$ cat src/rtl/atom_npu_driver_if.sv
// Host/core handshake bundle for atom_npu_driver: operand push, batch control,
// core start/done pair and the per-job result stream.
interface atom_npu_driver_if;
    logic       op_valid;
    logic       op_ready;
    logic [3:0] op_input;
    logic [3:0] op_weight;
    logic       run;
    logic       busy;
    logic       core_start;
    logic [3:0] core_input;
    logic [3:0] core_weight;
    logic [3:0] core_result;
    logic       core_done;
    logic       res_valid;
    logic [3:0] res_data;
    logic       res_ready;
    logic [7:0] sum_out;
    logic       sum_valid;
    logic       err_timeout;

    modport slave (
        input  op_valid, op_input, op_weight, run, core_result, core_done, res_ready,
        output op_ready, busy, core_start, core_input, core_weight,
               res_valid, res_data, sum_out, sum_valid, err_timeout
    );

    modport master (
        output op_valid, op_input, op_weight, run, core_result, core_done, res_ready,
        input  op_ready, busy, core_start, core_input, core_weight,
               res_valid, res_data, sum_out, sum_valid, err_timeout
    );
endinterface

$ cat src/rtl/atom_npu_driver.sv
// Batch initiator for atom_npu_core: buffers operand pairs, issues one job at a
// time, streams results with backpressure and reports a saturating batch sum.
module atom_npu_driver #(
    parameter int DEPTH   = 4,
    parameter int TIMEOUT = 15
) (
    input  logic clk,
    input  logic rst_n,
    atom_npu_driver_if.slave bus
);
    localparam int PW = $clog2(DEPTH);
    localparam int CW = PW + 1;
    localparam int TW = $clog2(TIMEOUT + 1);

    typedef enum logic [2:0] {
        S_IDLE, S_ISSUE, S_WAIT, S_EMIT, S_FINISH
    } state_t;

    state_t        state;
    logic [7:0]    mem [DEPTH];
    logic [PW-1:0] rd_ptr, wr_ptr, rd_nxt;
    logic [CW-1:0] count;
    logic [TW-1:0] timer;
    logic [3:0]    cin_q, cwt_q, res_q;
    logic [7:0]    sum_q;
    logic          err_q;

    logic          push, pop, flush, go;
    logic [7:0]    head, head_nxt;
    logic [8:0]    sum_ext;

    assign bus.op_ready    = (state == S_IDLE) && (count < CW'(DEPTH));
    assign bus.busy        = (state != S_IDLE);
    assign bus.core_start  = (state == S_ISSUE);
    assign bus.res_valid   = (state == S_EMIT);
    assign bus.sum_valid   = (state == S_FINISH);
    assign bus.core_input  = cin_q;
    assign bus.core_weight = cwt_q;
    assign bus.res_data    = res_q;
    assign bus.sum_out     = sum_q;
    assign bus.err_timeout = err_q;

    assign push   = bus.op_valid && bus.op_ready;
    // A pair pushed in the run cycle counts toward the batch, even into an empty buffer.
    assign go     = (state == S_IDLE) && bus.run && ((count != '0) || push);
    assign pop    = (state == S_EMIT) && bus.res_ready;
    assign flush  = (state == S_WAIT) && !bus.core_done && (timer == TW'(TIMEOUT - 1));
    assign rd_nxt = rd_ptr + 1'b1;
    assign head   = (count == '0) ? {bus.op_weight, bus.op_input} : mem[rd_ptr];
    assign head_nxt = mem[rd_nxt];
    assign sum_ext  = {1'b0, sum_q} + {5'b0, bus.core_result};

    always_ff @(posedge clk or negedge rst_n) begin
        if (!rst_n) begin
            state  <= S_IDLE;
            rd_ptr <= '0;
            wr_ptr <= '0;
            count  <= '0;
            timer  <= '0;
            cin_q  <= '0;
            cwt_q  <= '0;
            res_q  <= '0;
            sum_q  <= '0;
            err_q  <= 1'b0;
            for (int i = 0; i < DEPTH; i++) mem[i] <= '0;
        end else begin
            if (push) begin
                mem[wr_ptr] <= {bus.op_weight, bus.op_input};
                wr_ptr      <= wr_ptr + 1'b1;
            end

            if (flush)      count <= '0;
            else if (push)  count <= count + 1'b1;
            else if (pop)   count <= count - 1'b1;

            case (state)
                S_IDLE: if (go) begin
                    state <= S_ISSUE;
                    sum_q <= '0;
                    err_q <= 1'b0;
                    cin_q <= head[3:0];
                    cwt_q <= head[7:4];
                end
                S_ISSUE: begin
                    timer <= '0;
                    state <= S_WAIT;
                end
                S_WAIT: begin
                    if (bus.core_done) begin
                        res_q <= bus.core_result;
                        sum_q <= sum_ext[8] ? 8'hFF : sum_ext[7:0];
                        state <= S_EMIT;
                    end else if (flush) begin
                        err_q  <= 1'b1;
                        rd_ptr <= wr_ptr;
                        state  <= S_FINISH;
                    end else begin
                        timer <= timer + 1'b1;
                    end
                end
                S_EMIT: if (pop) begin
                    rd_ptr <= rd_nxt;
                    if (count == CW'(1)) begin
                        state <= S_FINISH;
                    end else begin
                        cin_q <= head_nxt[3:0];
                        cwt_q <= head_nxt[7:4];
                        state <= S_ISSUE;
                    end
                end
                S_FINISH: state <= S_IDLE;
                default:  state <= S_IDLE;
            endcase
        end
    end
endmodule

$ cat src/flat_wrapper.sv
// flat-port wrapper written by rule: the top's interface ports become plain ports
module atom_npu_driver_flat 
#(
    parameter int DEPTH   = 4,
    parameter int TIMEOUT = 15
)
  (clk, rst_n, bus_op_valid, bus_op_input, bus_op_weight, bus_run, bus_core_result, bus_core_done, bus_res_ready, bus_op_ready, bus_busy, bus_core_start, bus_core_input, bus_core_weight, bus_res_valid, bus_res_data, bus_sum_out, bus_sum_valid, bus_err_timeout);
  atom_npu_driver_if bus_i ();
  input  logic clk;
  input  logic rst_n;
  input wire logic [$bits(bus_i.op_valid)-1:0] bus_op_valid;
  input wire logic [$bits(bus_i.op_input)-1:0] bus_op_input;
  input wire logic [$bits(bus_i.op_weight)-1:0] bus_op_weight;
  input wire logic [$bits(bus_i.run)-1:0] bus_run;
  input wire logic [$bits(bus_i.core_result)-1:0] bus_core_result;
  input wire logic [$bits(bus_i.core_done)-1:0] bus_core_done;
  input wire logic [$bits(bus_i.res_ready)-1:0] bus_res_ready;
  output wire logic [$bits(bus_i.op_ready)-1:0] bus_op_ready;
  output wire logic [$bits(bus_i.busy)-1:0] bus_busy;
  output wire logic [$bits(bus_i.core_start)-1:0] bus_core_start;
  output wire logic [$bits(bus_i.core_input)-1:0] bus_core_input;
  output wire logic [$bits(bus_i.core_weight)-1:0] bus_core_weight;
  output wire logic [$bits(bus_i.res_valid)-1:0] bus_res_valid;
  output wire logic [$bits(bus_i.res_data)-1:0] bus_res_data;
  output wire logic [$bits(bus_i.sum_out)-1:0] bus_sum_out;
  output wire logic [$bits(bus_i.sum_valid)-1:0] bus_sum_valid;
  output wire logic [$bits(bus_i.err_timeout)-1:0] bus_err_timeout;
  assign bus_i.op_valid = bus_op_valid;
  assign bus_i.op_input = bus_op_input;
  assign bus_i.op_weight = bus_op_weight;
  assign bus_i.run = bus_run;
  assign bus_i.core_result = bus_core_result;
  assign bus_i.core_done = bus_core_done;
  assign bus_i.res_ready = bus_res_ready;
  assign bus_op_ready = bus_i.op_ready;
  assign bus_busy = bus_i.busy;
  assign bus_core_start = bus_i.core_start;
  assign bus_core_input = bus_i.core_input;
  assign bus_core_weight = bus_i.core_weight;
  assign bus_res_valid = bus_i.res_valid;
  assign bus_res_data = bus_i.res_data;
  assign bus_sum_out = bus_i.sum_out;
  assign bus_sum_valid = bus_i.sum_valid;
  assign bus_err_timeout = bus_i.err_timeout;
  atom_npu_driver #(.DEPTH(DEPTH), .TIMEOUT(TIMEOUT)) u_core (.clk(clk), .rst_n(rst_n), .bus(bus_i));
endmodule
$ cat config.mk
export PLATFORM = asap7
export DESIGN_NAME = atom_npu_driver_flat
export DESIGN_NICKNAME = d
export VERILOG_FILES = /design/src/rtl/atom_npu_driver_if.sv /design/src/rtl/atom_npu_driver.sv /design/src/flat_wrapper.sv
export SDC_FILE = /design/constraint.sdc
export NUM_CORES = 1
export LEC_CHECK = 0
export BUFFER_PORTS_ARGS = -buffer_cell BUFx3_ASAP7_75t_R
export CAP_MARGIN = 40
export CORE_AREA = 2 2 12.2 12.4
export CORNER = WC
export DETAILED_ROUTE_END_ITERATION = 16
export DIE_AREA = 0 0 14.2 14.4
export PLACE_DENSITY = 0.77
export SLEW_MARGIN = 20
export SYNTH_ARGS = -nofsm -noshare
export SYNTH_HDL_FRONTEND = slang
export SYNTH_SLANG_ARGS = --single-unit
$ cat constraint.sdc
# times in ps, capacitances in fF
create_clock -name clk -period 1281 [get_ports clk]
set_input_delay 192.15 -clock clk [delete_from_list [all_inputs] [get_ports clk]]
set_output_delay 192.15 -clock clk [all_outputs]
set_load 2 [all_outputs]
## Yosys cells after proc, flatten, opt, wreduce, memory -nomap -nowiden

Index checks and enable logic that the tools add are counted.

- Add/sub/neg operators: 6
- Order comparisons: 5
- Equality and inequality tests: 14
- Multiplexer cells: 42
- Bitwise logic cells: 3
- Reductions and logical operators: 26

Operator list:

| operator | number |
|---|---|
| $mux 8 | 9 |
| $bmux 8 s2 | 2 |
| $bwmux 32 | 1 |
| $mux 4 | 8 |
| $mux 3 | 8 |
| $pmux 4 s2 | 3 |
| $demux 8 s2 | 1 |
| $pmux 8 s2 | 1 |
| $pmux 3 s4 | 1 |
| $reduce_and 4->1 | 3 |
| $add 8x4->9 | 1 |
| $ge 3x3->1 const B | 3 |
| $not 2->3 | 3 |
| $reduce_and 3->1 | 3 |
| $reduce_bool 3->1 | 3 |
| $logic_and 1x1->1 | 8 |
| $ne 2x2->1 const B | 4 |
| $reduce_bool 2->1 | 4 |
| $eq 3x1->1 const B | 2 |
| $eq 3x2->1 const B | 2 |
| $logic_not 3->1 | 2 |
| $mux 2 | 3 |
| $ne 2x1->1 const B | 3 |
| $add 2x1->2 const B | 2 |
| 14 further kinds | 16 |

- Bits in registers: 67
- Input bits: 18

## Depth between registers and ports, before layout

Gate-level depths: netlist of run 1.

- Word-level depth: 8
- Mapped depth: 9

## Worst setup path after synthesis of run 1

No wires, ideal clock.

- Kind: input -> register
- Start: in bus_core_result[1]
- End: reg u_core.sum_q[5] (netlist: u_core.bus.sum_out[5])
- Library setup time: 35.9 ps
- Arrival time: 498.4 ps
- Data required time: 1245.1 ps
- Slack: 746.7 ps
- Cell stages on the path: 8
- Buffers on the path: 0
- Cell sequence: INVx1 > FAx1 > OR2x2 > AO221x1 > AND4x1 > INVx1 > OAI21x1 > AO221x1

- Longest elaborated chain between the ends: 4

Ends and longest elaborated chain:

| what | RTL line | text |
|---|---|---|
| start: declaration | flat_wrapper.sv:15 | `input wire logic [$bits(bus_i.core_result)-1:0] bus_core_result;` |
| $add 8x4->9 | atom_npu_driver.sv:51 | `assign sum_ext = {1'b0, sum_q} + {5'b0, bus.core_result};` |
| $mux 8 | atom_npu_driver.sv:91 | `sum_q <= sum_ext[8] ? 8'hFF : sum_ext[7:0];` |
| $mux 8 | atom_npu_driver.sv:89 | `if (bus.core_done) begin` |
| $pmux 8 s2 | atom_npu_driver.sv:76 | `case (state)` |
| end signal: assignment | atom_npu_driver.sv:91 |  |
| end: declaration | atom_npu_driver.sv:25 | `logic [7:0] sum_q;` |

Every way passes these cells. The select of a mux whose other input is x is not followed.
A chain may end at the register's enable or synchronous reset.

## Final worst setup path of run 1

- Start: reg u_core.state[2]
- End: out bus_res_valid

- Longest elaborated chain between the ends: 1

Ends and longest elaborated chain:

| what | RTL line | text |
|---|---|---|
| start: declaration | atom_npu_driver.sv:19 | `state_t state;` |
| start signal: assignment | atom_npu_driver.sv:55 | `state <= S_IDLE;` |
| start signal: assignment | atom_npu_driver.sv:78 | `state <= S_ISSUE;` |
| start signal: assignment | atom_npu_driver.sv:86 | `state <= S_WAIT;` |
| $eq 3x2->1 | atom_npu_driver.sv:35 | `assign bus.res_valid = (state == S_EMIT);` |
| end: declaration | flat_wrapper.sv:23 | `output wire logic [$bits(bus_i.res_valid)-1:0] bus_res_valid;` |

Every way passes these cells.

==> results of run 1 <==
## placed cells by master, fill, tap and decap left out, types with 2 or more instances in the layout
| master | instances |
|---|---|
| AO22x1 | 5 |
| OA21x2 | 19 |
| XNOR2x2 | 2 |
| OR4x1 | 3 |
| AOI21x1 | 4 |
| BUFx3 | 43 |
| BUFx2 | 12 |
| OAI21x1 | 9 |
| NAND2x1 | 38 |
| AO221x1 | 3 |
| DFFASRHQNx1 | 67 |
| XOR2x2 | 2 |
| AND5x2 | 2 |
| AND2x2 | 15 |
| AO21x1 | 53 |
| AND3x1 | 15 |
| OA211x2 | 37 |
| NOR2x1 | 35 |
| BUFx10 | 7 |
| BUFx4f | 2 |
| OR3x1 | 28 |
| INVx1 | 55 |
| TIEHIx1 | 67 |
| AO32x1 | 3 |
| AND4x1 | 4 |
| OR2x2 | 8 |
| OAI22x1 | 2 |
## synth_stat cells, types with 2 or more instances
| cell | number |
|---|---|
| INVx1 | 55 |
| AO21x1 | 53 |
| XOR2x2 | 2 |
| AND4x1 | 4 |
| AND5x2 | 2 |
| AO221x1 | 3 |
| AND3x1 | 15 |
| NAND2x1 | 38 |
| OR3x1 | 28 |
| AO22x1 | 5 |
| OAI21x1 | 9 |
| OAI22x1 | 2 |
| OA211x2 | 37 |
| AND2x2 | 15 |
| BUFx3 | 3 |
| DFFASRHQNx1 | 67 |
| OA21x2 | 19 |
| BUFx2 | 26 |
| OR4x1 | 3 |
| AO32x1 | 3 |
| OR2x2 | 8 |
| AOI21x1 | 4 |
| XNOR2x2 | 2 |
| NOR2x1 | 35 |
## per-layer routing
metal / vias to the layer above / track usage, % / routed length, microns
M1: 1676 / - / -
M2: 2512 / 17.8 / 460
M3: 321 / 13.8 / 576
M4: 37 / 1.70 / 136
M5: 0 / 2.53 / 38
M6: 0 / 0 / 0
M7: - / 0 / 0
## power groups by stage
stage / combinational [W] / clock [W] / sequential [W]
after floorplan: 0.000123 / 0 / 0.0000839
after global placement: 0.000139 / 0 / 0.0000879
after detailed placement: 0.000141 / 0 / 0.0000881
after CTS: 0.000141 / 0.0000340 / 0.0000866
after global routing: 0.000152 / 0.0000361 / 0.0000880
final: 0.000145 / 0.0000338 / 0.0000866
## worst max-delay path, cell delays in order (launching register included)
cell and delay, ps:
DFFASRHQNx1 145, INVx1 42, OR3x1 98, INVx1 121, BUFx3 63
## worst paths after layout
check / to / slack [ps] / cells past startpoint
setup / recovery: bus_res_valid / 520 / 4
hold / removal: u_core.bus.err_timeout / 83 / 1
setup reg to reg: u_core.bus.core_weight[2] / 684 / 6
hold reg to reg: u_core.bus.err_timeout / 83 / 1
max in group asynchronous: u_core.mem[3] / 984 / 3
min in group asynchronous: u_core.bus.sum_out[6] / 101 / 1
## flip-flops by register name (all words and copies together), names as in the netlist
signal and cells:
u_core.count 3, u_core.wr_ptr 2, u_core.bus.sum_out 8, u_core.state 3
u_core.bus.err_timeout 1, u_core.timer 4, u_core.bus.core_input 4, u_core.bus.res_data 4
u_core.mem 32, u_core.bus.core_weight 4, u_core.rd_ptr 2
## final cells by class
cell class / instances / area, sq um
clock buffer: 13 / 1.47
clock inverter: 2 / 0.160
fill: 574 / 31.0
inverter: 56 / 2.46
multi-input combinational: 299 / 30.3
sequential: 67 / 25.4
tap: 74 / 2.16
tie: 67 / 2.93
timing repair buffer: 52 / 4.97
## through the flow
stage | total power [W] | cells | util, % | setup WS, ps
after global routing | 0.000276 | 630 | 69.2 | 485
final | 0.000265 | 630 | 69.2 | 520
after detailed placement | 0.000229 | 609 | 66.6 | 636
after CTS | 0.000262 | 624 | 68.2 | 517
after global placement | 0.000227 | 609 | 66.6 | 645
after floorplan | 0.000207 | 520 | - | 747
## cells by family (layout without fill, tap and decap cells)
kind of cell | Yosys count | in the layout | synth area share [%]
and+or+nand+nor | 154 | 154 | 23.8
AOI/OAI and AO/OA | 140 | 140 | 24.8
buffers and inverters | 87 | 123 | 8.06
DFF | 67 | 67 | 41.9
xor gates and xnor gates | 4 | 4 | 1.06
adders and majority gates | 1 | 1 | 0.337
other | 1 | 67 | 0.0722
==> impl_metrics.ini, run 1 <==
[routing]
wl_microns = 1210
post_drt_wl_per_cell_microns = 1.93
drt_iter0_markers = 188
vias_per_cell = 7.22
drtAntennaViolNets = 0
drt_pass1_iterations = 3
vias = 4546
remaining_drc_errors = 0

[sta]
fin_setup_tns_ps = 0
finalClockSkew_ps = 8.99
slew_headroom_pct = 26.4
min_period_over_period_pct = 59.4
fmax_ghz = 1.31
min_period_ps = 761
setup_violations = 0
worst_hold_slack_ps = 82.9
worst_pin_slew_ps = 235
slew_viol_final = 0
hold_viol = 0
grt_setup_unrepaired = no

[worst_setup_path]
cp-start-kind = register
crit_start = u_core.state[2]
crit_path_end_kind = output pin
arrival_ps = 569
required_ps = 1089
path_max_fanout = 15
crit_type = register to output pin
r2r_start = u_core.state[2]

[placement]
port_buffers = 43
hpwl_microns = 843
place_congestion = 0.547
place_area_sq_um = 67.2

[die]
dieWidth_microns = 14.2
core.rowCount = 37
io-pin-count = 44
die_y_microns = 14.4
fp.coreArea_sq_um = 101
dieArea_sq_um = 204
start_util_pct = 60.1

[pwr]
clkPwrFrac_pct = 12.7
swShare_pct = 37.9
peakVddDrop_mv = 1.29
seqPwrFrac_pct = 32.6
internal_power_w = 0.000164
combPwrFrac_pct = 54.6
powerDensity_nw_per_um2 = 3800
power.leakage_nw = 681
power.switching_w = 0.000101

[yosys]
syn_inst = 454
ys_ff_latch = 67
synth-seq-area-share_pct = 41.9
synth_area_sq_um = 60.6
synth.largest_area_cell = DFFASRHQNx1
synth.avg_cell_area_sq_um = 0.134
synth_ff_type = DFFASRHQNx1
synth_area_leaders = DFFASRHQNx1, AO21x1, OA211x2
synth_cell_types = 40
ys_warn_count = 1
synthArstFlopShare_pct = 100
synth_top_area_share_pct = 41.9

[min_path]
holdCritStartpoint = u_core.bus.err_timeout
min_path_type = register to register

[status]
status = finished, final reports clean

[clock_tree]
cts_tree = built
htreeDepth = 3
cts_setup_buffers = 0
cts.sinks = 67
cts-root-buf = BUFx2
cts_buffers = 9
clockBufferDepth = 2
cts.clk_slew.worst_paths_ps = 51
clock_latency_ps = 98
cts_hold_buf = 0
cts_resized = 0

[final_layout]
stdcell_area_sq_um = 69.8
antenna_cells = 0
final_nets = 571
syn2layout_area_growth_pct = 15.2
drive_above_1_share_pct = 28.6

[grt]
grt_pass1_wl_microns = 1970
grt_usage_pct = 7.29
grt_start_max_net_pins = 44
grt_pass1_vias = 3996
overflow = 0

[job]
cap_violations = 0
Power figures use the tool's default switching activity.
==> inputs of run 2 (changes only) <==
ABC_AREA = 1   (was unset)
CORE_AREA = 2 2 12.7 12.9   (was 2 2 12.2 12.4)
DIE_AREA = 0 0 14.7 14.9   (was 0 0 14.2 14.4)
PLACE_DENSITY = 0.76   (was 0.77)
clock period = 760 ps   (was 1281 ps; I/O delays follow)
==> impl_metrics.ini, run 2 <==
[clock_tree]
cts.clk_slew.worst_paths_ps = 33
cts_hold_buf = 0
cts.sinks = 67
clock_latency_ps = 91
clockBufferDepth = 2
cts_resized = 0
htreeDepth = 3
cts_tree = built
cts_buffers = 9
cts-root-buf = BUFx4
cts_setup_buffers = 0

[worst_setup_path]
crit_path_end_kind = output pin
r2r_end = u_core.bus.core_weight[1]
worstRegToRegCells = 9
r2r_start = u_core.rd_ptr[1]
cp_cell_sequence = INVx1, AND3x1, BUFx2, BUFx3
crit_type = register to output pin
cp_slowest_stage_delay_ps = 123
required_ps = 646
crit_start = u_core.state[0]
arrival_ps = 465
cp-start-kind = register
r2r_slack_ps = 226
path_max_fanout = 15
crit_slowest_cell = DFFASRHQNx1

[die]
dieArea_sq_um = 219
die_y_microns = 14.9
start_util_pct = 59.5
dieWidth_microns = 14.7
io-pin-count = 44
fp.coreArea_sq_um = 112
core.rowCount = 39

[yosys]
synth_area_leaders = DFFASRHQNx1, OAI21x1, NOR2x1
synth_ff_type = DFFASRHQNx1
synthArstFlopShare_pct = 100
synth_cell_types = 30
synth_top_area_share_pct = 38.1
ys_warn_count = 1
synth.avg_cell_area_sq_um = 0.134
synth.largest_area_cell = DFFASRHQNx1
synth_area_sq_um = 66.6
ys_ff_latch = 67
synth.most_common_cell = INVx1
synth-seq-area-share_pct = 38.1
synth_common_cells = INVx1, DFFASRHQNx1, NOR2x1, OAI21x1, AO21x1
syn_inst = 499

[sta]
slew_headroom_pct = 27.2
worst_hold_slack_ps = 42.3
finalClockSkew_ps = 6.16
grt_setup_unrepaired = no
worst_pin_slew_ps = 233
fmax_ghz = 1.73
setup_violations = 0
min_period_ps = 579
slew_viol_final = 0
min_period_over_period_pct = 76.2
hold_viol = 0
fin_setup_tns_ps = 0

[pwr]
peakVddDrop_mv = 3.55
powerDensity_nw_per_um2 = 7710
power.leakage_nw = 710

[placement]
port_buffers = 43
place_congestion = 0.569
placed_cells = 669
hpwl_microns = 967

[final_layout]
layout_common_cells = INVx1, DFFASRHQNx1, TIEHIx1
stdcell_count = 688
utilization_pct = 68.3
antenna_cells = 0
syn2layout_area_growth_pct = 14.8
layout_commonest_cell = INVx1
n_fill_cell = 588
drive_above_1_share_pct = 21.0
final_nets = 625
largest_reg_flops = 32
largest_register = u_core.mem

[grt]
m3_usage_pct = 13.3
grt_pass1_vias = 4178
gr-usage-m4_pct = 1.33
overflow = 0
grt_pass1_wl_microns = 2070
grt_usage_pct = 7.11
grt_start_max_net_pins = 40
busiest_layer = M2
use_m2_pct = 17.8

[routing]
drt_pass1_iterations = 3
wl_microns = 1240
vias_per_cell = 6.53
vias = 4491
post_drt_wl_per_cell_microns = 1.80
drtAntennaViolNets = 0
drt_iter0_markers = 111
remaining_drc_errors = 0

[min_path]
min_path_type = primary input to asynchronous set/reset pin

[job]
cap_violations = 0

[status]
status = finished, final reports clean
==> run 2: cell types whose count changed after synthesis, moves of 16 or more <==
cell,change
AOI21x1,+20
OA211x2,-37
OAI21x1,+49
INVx1,+16
OR3x1,-25
NOR2x1,+23
==> run 2: per-layer routing <==
layer | vias up | wire length (microns)
M1 | 1751 | -
M3 | 238 | 596
M2 | 2464 | 504
M5 | 0 | 34
M7 | - | 0
M6 | 0 | 0
M4 | 38 | 105
==> run 2: critical path: cells and delay by family (launching register included) <==
family	cells	cell delay, ps
AND/OR/NAND/NOR	1	64
buffers and inverters	3	183
flip-flops	1	123
==> run 2: worst max path at each step <==
stage	end	slack (ps)	cells after the start
final	bus_res_valid	181	4
after global routing	bus_res_valid	156	4
after CTS	bus_res_valid	176	4
after detailed placement	u_core.bus.core_weight[1]	228	9
after global placement	u_core.bus.core_weight[1]	241	9
after floorplan	u_core.bus.sum_out[4]	309	9
==> run 2: layout make-up <==
class / instances / area [sq um] / area share, %
multi-input combinational: 333 / 36.0 / 47.1
sequential: 67 / 25.4 / 33.2
timing repair buffer: 52 / 4.62 / 6.04
inverter: 76 / 3.40 / 4.44
tie: 67 / 2.93 / 3.83
tap: 78 / 2.27 / 2.97
clock buffer: 15 / 1.85 / 2.42
==> run 2: cell families after synthesis <==
kind of cell,share of synthesized area (%)
simple gates,26.2
compound gates,25.2
buf+inv,7.74
flops,38.1
xor+xnor,2.41
fa+ha+maj,0.306
other cells,0.0656
==> run 2: per-stage QoR <==
stage	cell area (sq um)	setup slack (ps)	total power, W
2_1_floorplan	69.5	309	0.000478
3_3_place_gp	74.2	241	0.000525
3_5_place_dp	74.2	228	0.000529
4_1_cts	76.0	176	0.000592
5_1_grt	76.5	156	0.000616
6_report	76.5	181	0.000590
==> run 2: report_power, final <==
| part | internal [W] | leakage (nW) | switching, W |
|---|---|---|---|
| clock network | 0.0000349 | 32.8 | 0.0000279 |
| logic | 0.000152 | 520 | 0.000199 |
| registers | 0.000136 | 158 | 0.0000394 |
| total | 0.000323 | 710 | 0.000266 |
==> inputs of run 3 (changes only) <==
clock period = 560 ps   (was 760 ps; I/O delays follow)
==> impl_metrics.ini, run 3 (synthesis results as in run 2) <==
[status]
status = finished, final reports clean

[final_layout]
multi_input_area_sq_um = 36.0
layout_commonest_cell = INVx1
stdcell_area_sq_um = 76.8
ff_latch_area_sq_um = 25.4
n_fill_cell = 609
largest_reg_flops = 32
largest_register = u_core.mem
drive_above_1_share_pct = 21.5
final_nets = 628
syn2layout_area_growth_pct = 15.2
antenna_cells = 0
layout_common_cells = INVx1, DFFASRHQNx1, TIEHIx1

[worst_setup_path]
arrival_ps = 446
crit_path_end_kind = output pin
crit_path_frequent_cell = BUFx3
r2r_end = u_core.bus.sum_out[4]
r2r_slack_ps = 78
required_ps = 476
cp_cell_sequence = INVx1, AND3x1, BUFx3, BUFx3
cp_slowest_stage_delay_ps = 125
crit_type = register to output pin
cp-start-kind = register
worstRegToRegCells = 9
r2r_start = u_core.bus.sum_out[0]
crit_slowest_cell = DFFASRHQNx1
path_max_fanout = 15

[job]
cap_violations = 0

[sta]
fmax_ghz = 1.89
min_period_over_period_pct = 94.6
fin_setup_tns_ps = 0
min_period_ps = 530
slew_headroom_pct = 28.3
finalClockSkew_ps = 6.91
grt_setup_unrepaired = no
setup_violations = 0
slew_viol_final = 0
hold_viol = 0
worst_pin_slew_ps = 229

[clock_tree]
clock_latency_ps = 93
cts_setup_buffers = 0
cts.clk_slew.worst_paths_ps = 35
cts.sinks = 67
cts-root-buf = BUFx4
htreeDepth = 3
cts_buffers = 9
cts_tree = built
clockBufferDepth = 2

[grt]
grt_pass1_wl_microns = 2110
grt_usage_pct = 7.37
grt_pass1_vias = 4230
grt_start_max_net_pins = 48
overflow = 0

[routing]
drtAntennaViolNets = 0
drt_iter0_markers = 128
wl_microns = 1280
vias = 4643
drt_pass1_iterations = 4
post_drt_wl_per_cell_microns = 1.85
remaining_drc_errors = 0
vias_per_cell = 6.71

[placement]
place_area_sq_um = 74.8
hpwl_microns = 978
port_buffers = 43
place_congestion = 0.553

[die]
io-pin-count = 44
dieArea_sq_um = 219
dieWidth_microns = 14.7
die_y_microns = 14.9
core.rowCount = 39
start_util_pct = 59.5
fp.coreArea_sq_um = 112

[pwr]
power.leakage_nw = 713
peakVddDrop_mv = 5.60
powerDensity_nw_per_um2 = 10500

[min_path]
min_path_type = primary input to asynchronous set/reset pin
[run 3: cell count changes in the layout (fill, tap and decap cells not counted)]
cell and change:
INVx4 +1, BUFx5 +1, BUFx2 +1, BUFx4f -3
INVx3 +1, BUFx3 +3
[run 3: where the power goes]
group | internal, W | switching [W]
combinational | 0.000208 | 0.000275
clock | 0.0000473 | 0.0000398
sequential | 0.000184 | 0.0000504
total | 0.000439 | 0.000365
[run 3: routing by layer]
layer / part of all wire, % / wire length [microns] / track usage (%)
M2: 39 / 496 / 18.5
M4: 12 / 147 / 2.00
M5: 1.9 / 24 / 1.70
M6: 0 / 0 / 0
M3: 48 / 609 / 13.9
M7: 0 / 0 / 0
[run 3: cell type report]
cell class / count / share of cell area (%)
Multi-Input combinational cell: 333 / 46.9
Sequential cell: 67 / 33.1
Timing Repair Buffer: 55 / 6.25
Inverter: 76 / 4.42
Tie cell: 67 / 3.82
Tap cell: 78 / 2.96
Clock buffer: 14 / 2.32
Clock inverter: 2 / 0.209
[run 3: how the worst max path moves through the flow]
stage                                      from                        end  slack, ps  cells past startpoint
after floorplan           u_core.bus.sum_out[0]      u_core.bus.sum_out[4]        109                      9
after global placement          u_core.state[2]  u_core.bus.core_weight[2]         97                      7
after detailed placement  u_core.bus.sum_out[0]      u_core.bus.sum_out[4]         88                      9
after CTS                       u_core.state[0]              bus_res_valid          1                      4
after global routing            u_core.state[0]              bus_res_valid         11                      4
final                           u_core.state[0]              bus_res_valid         30                      4
[run 3: per-stage QoR]
step                      utilization (%)  std cells  worst slack (ps)  power, W  hold WS (ps)
after global routing                 68.5        692              10.5  0.000841          16.2
after global placement               66.8        676              96.9  0.000715          83.5
final                                68.5        692              30.3  0.000805          21.2
after floorplan                         -        565               109  0.000649          55.8
after detailed placement             66.8        676              88.0  0.000722          85.0
after CTS                            68.5        692              1.07  0.000809          21.5
[run 3: timing repair]
item,CTS,global route
gates resized for setup,0,1
endpoints found under the setup margin,0,1
hold buffers,0,0
[run 3: worst max-delay path: cells and delay by family (launching register included)]
kind	cells	cell delay (ps)
buffers and inverters	3	158
flip-flops	1	125
AND/OR/NAND/NOR	1	65
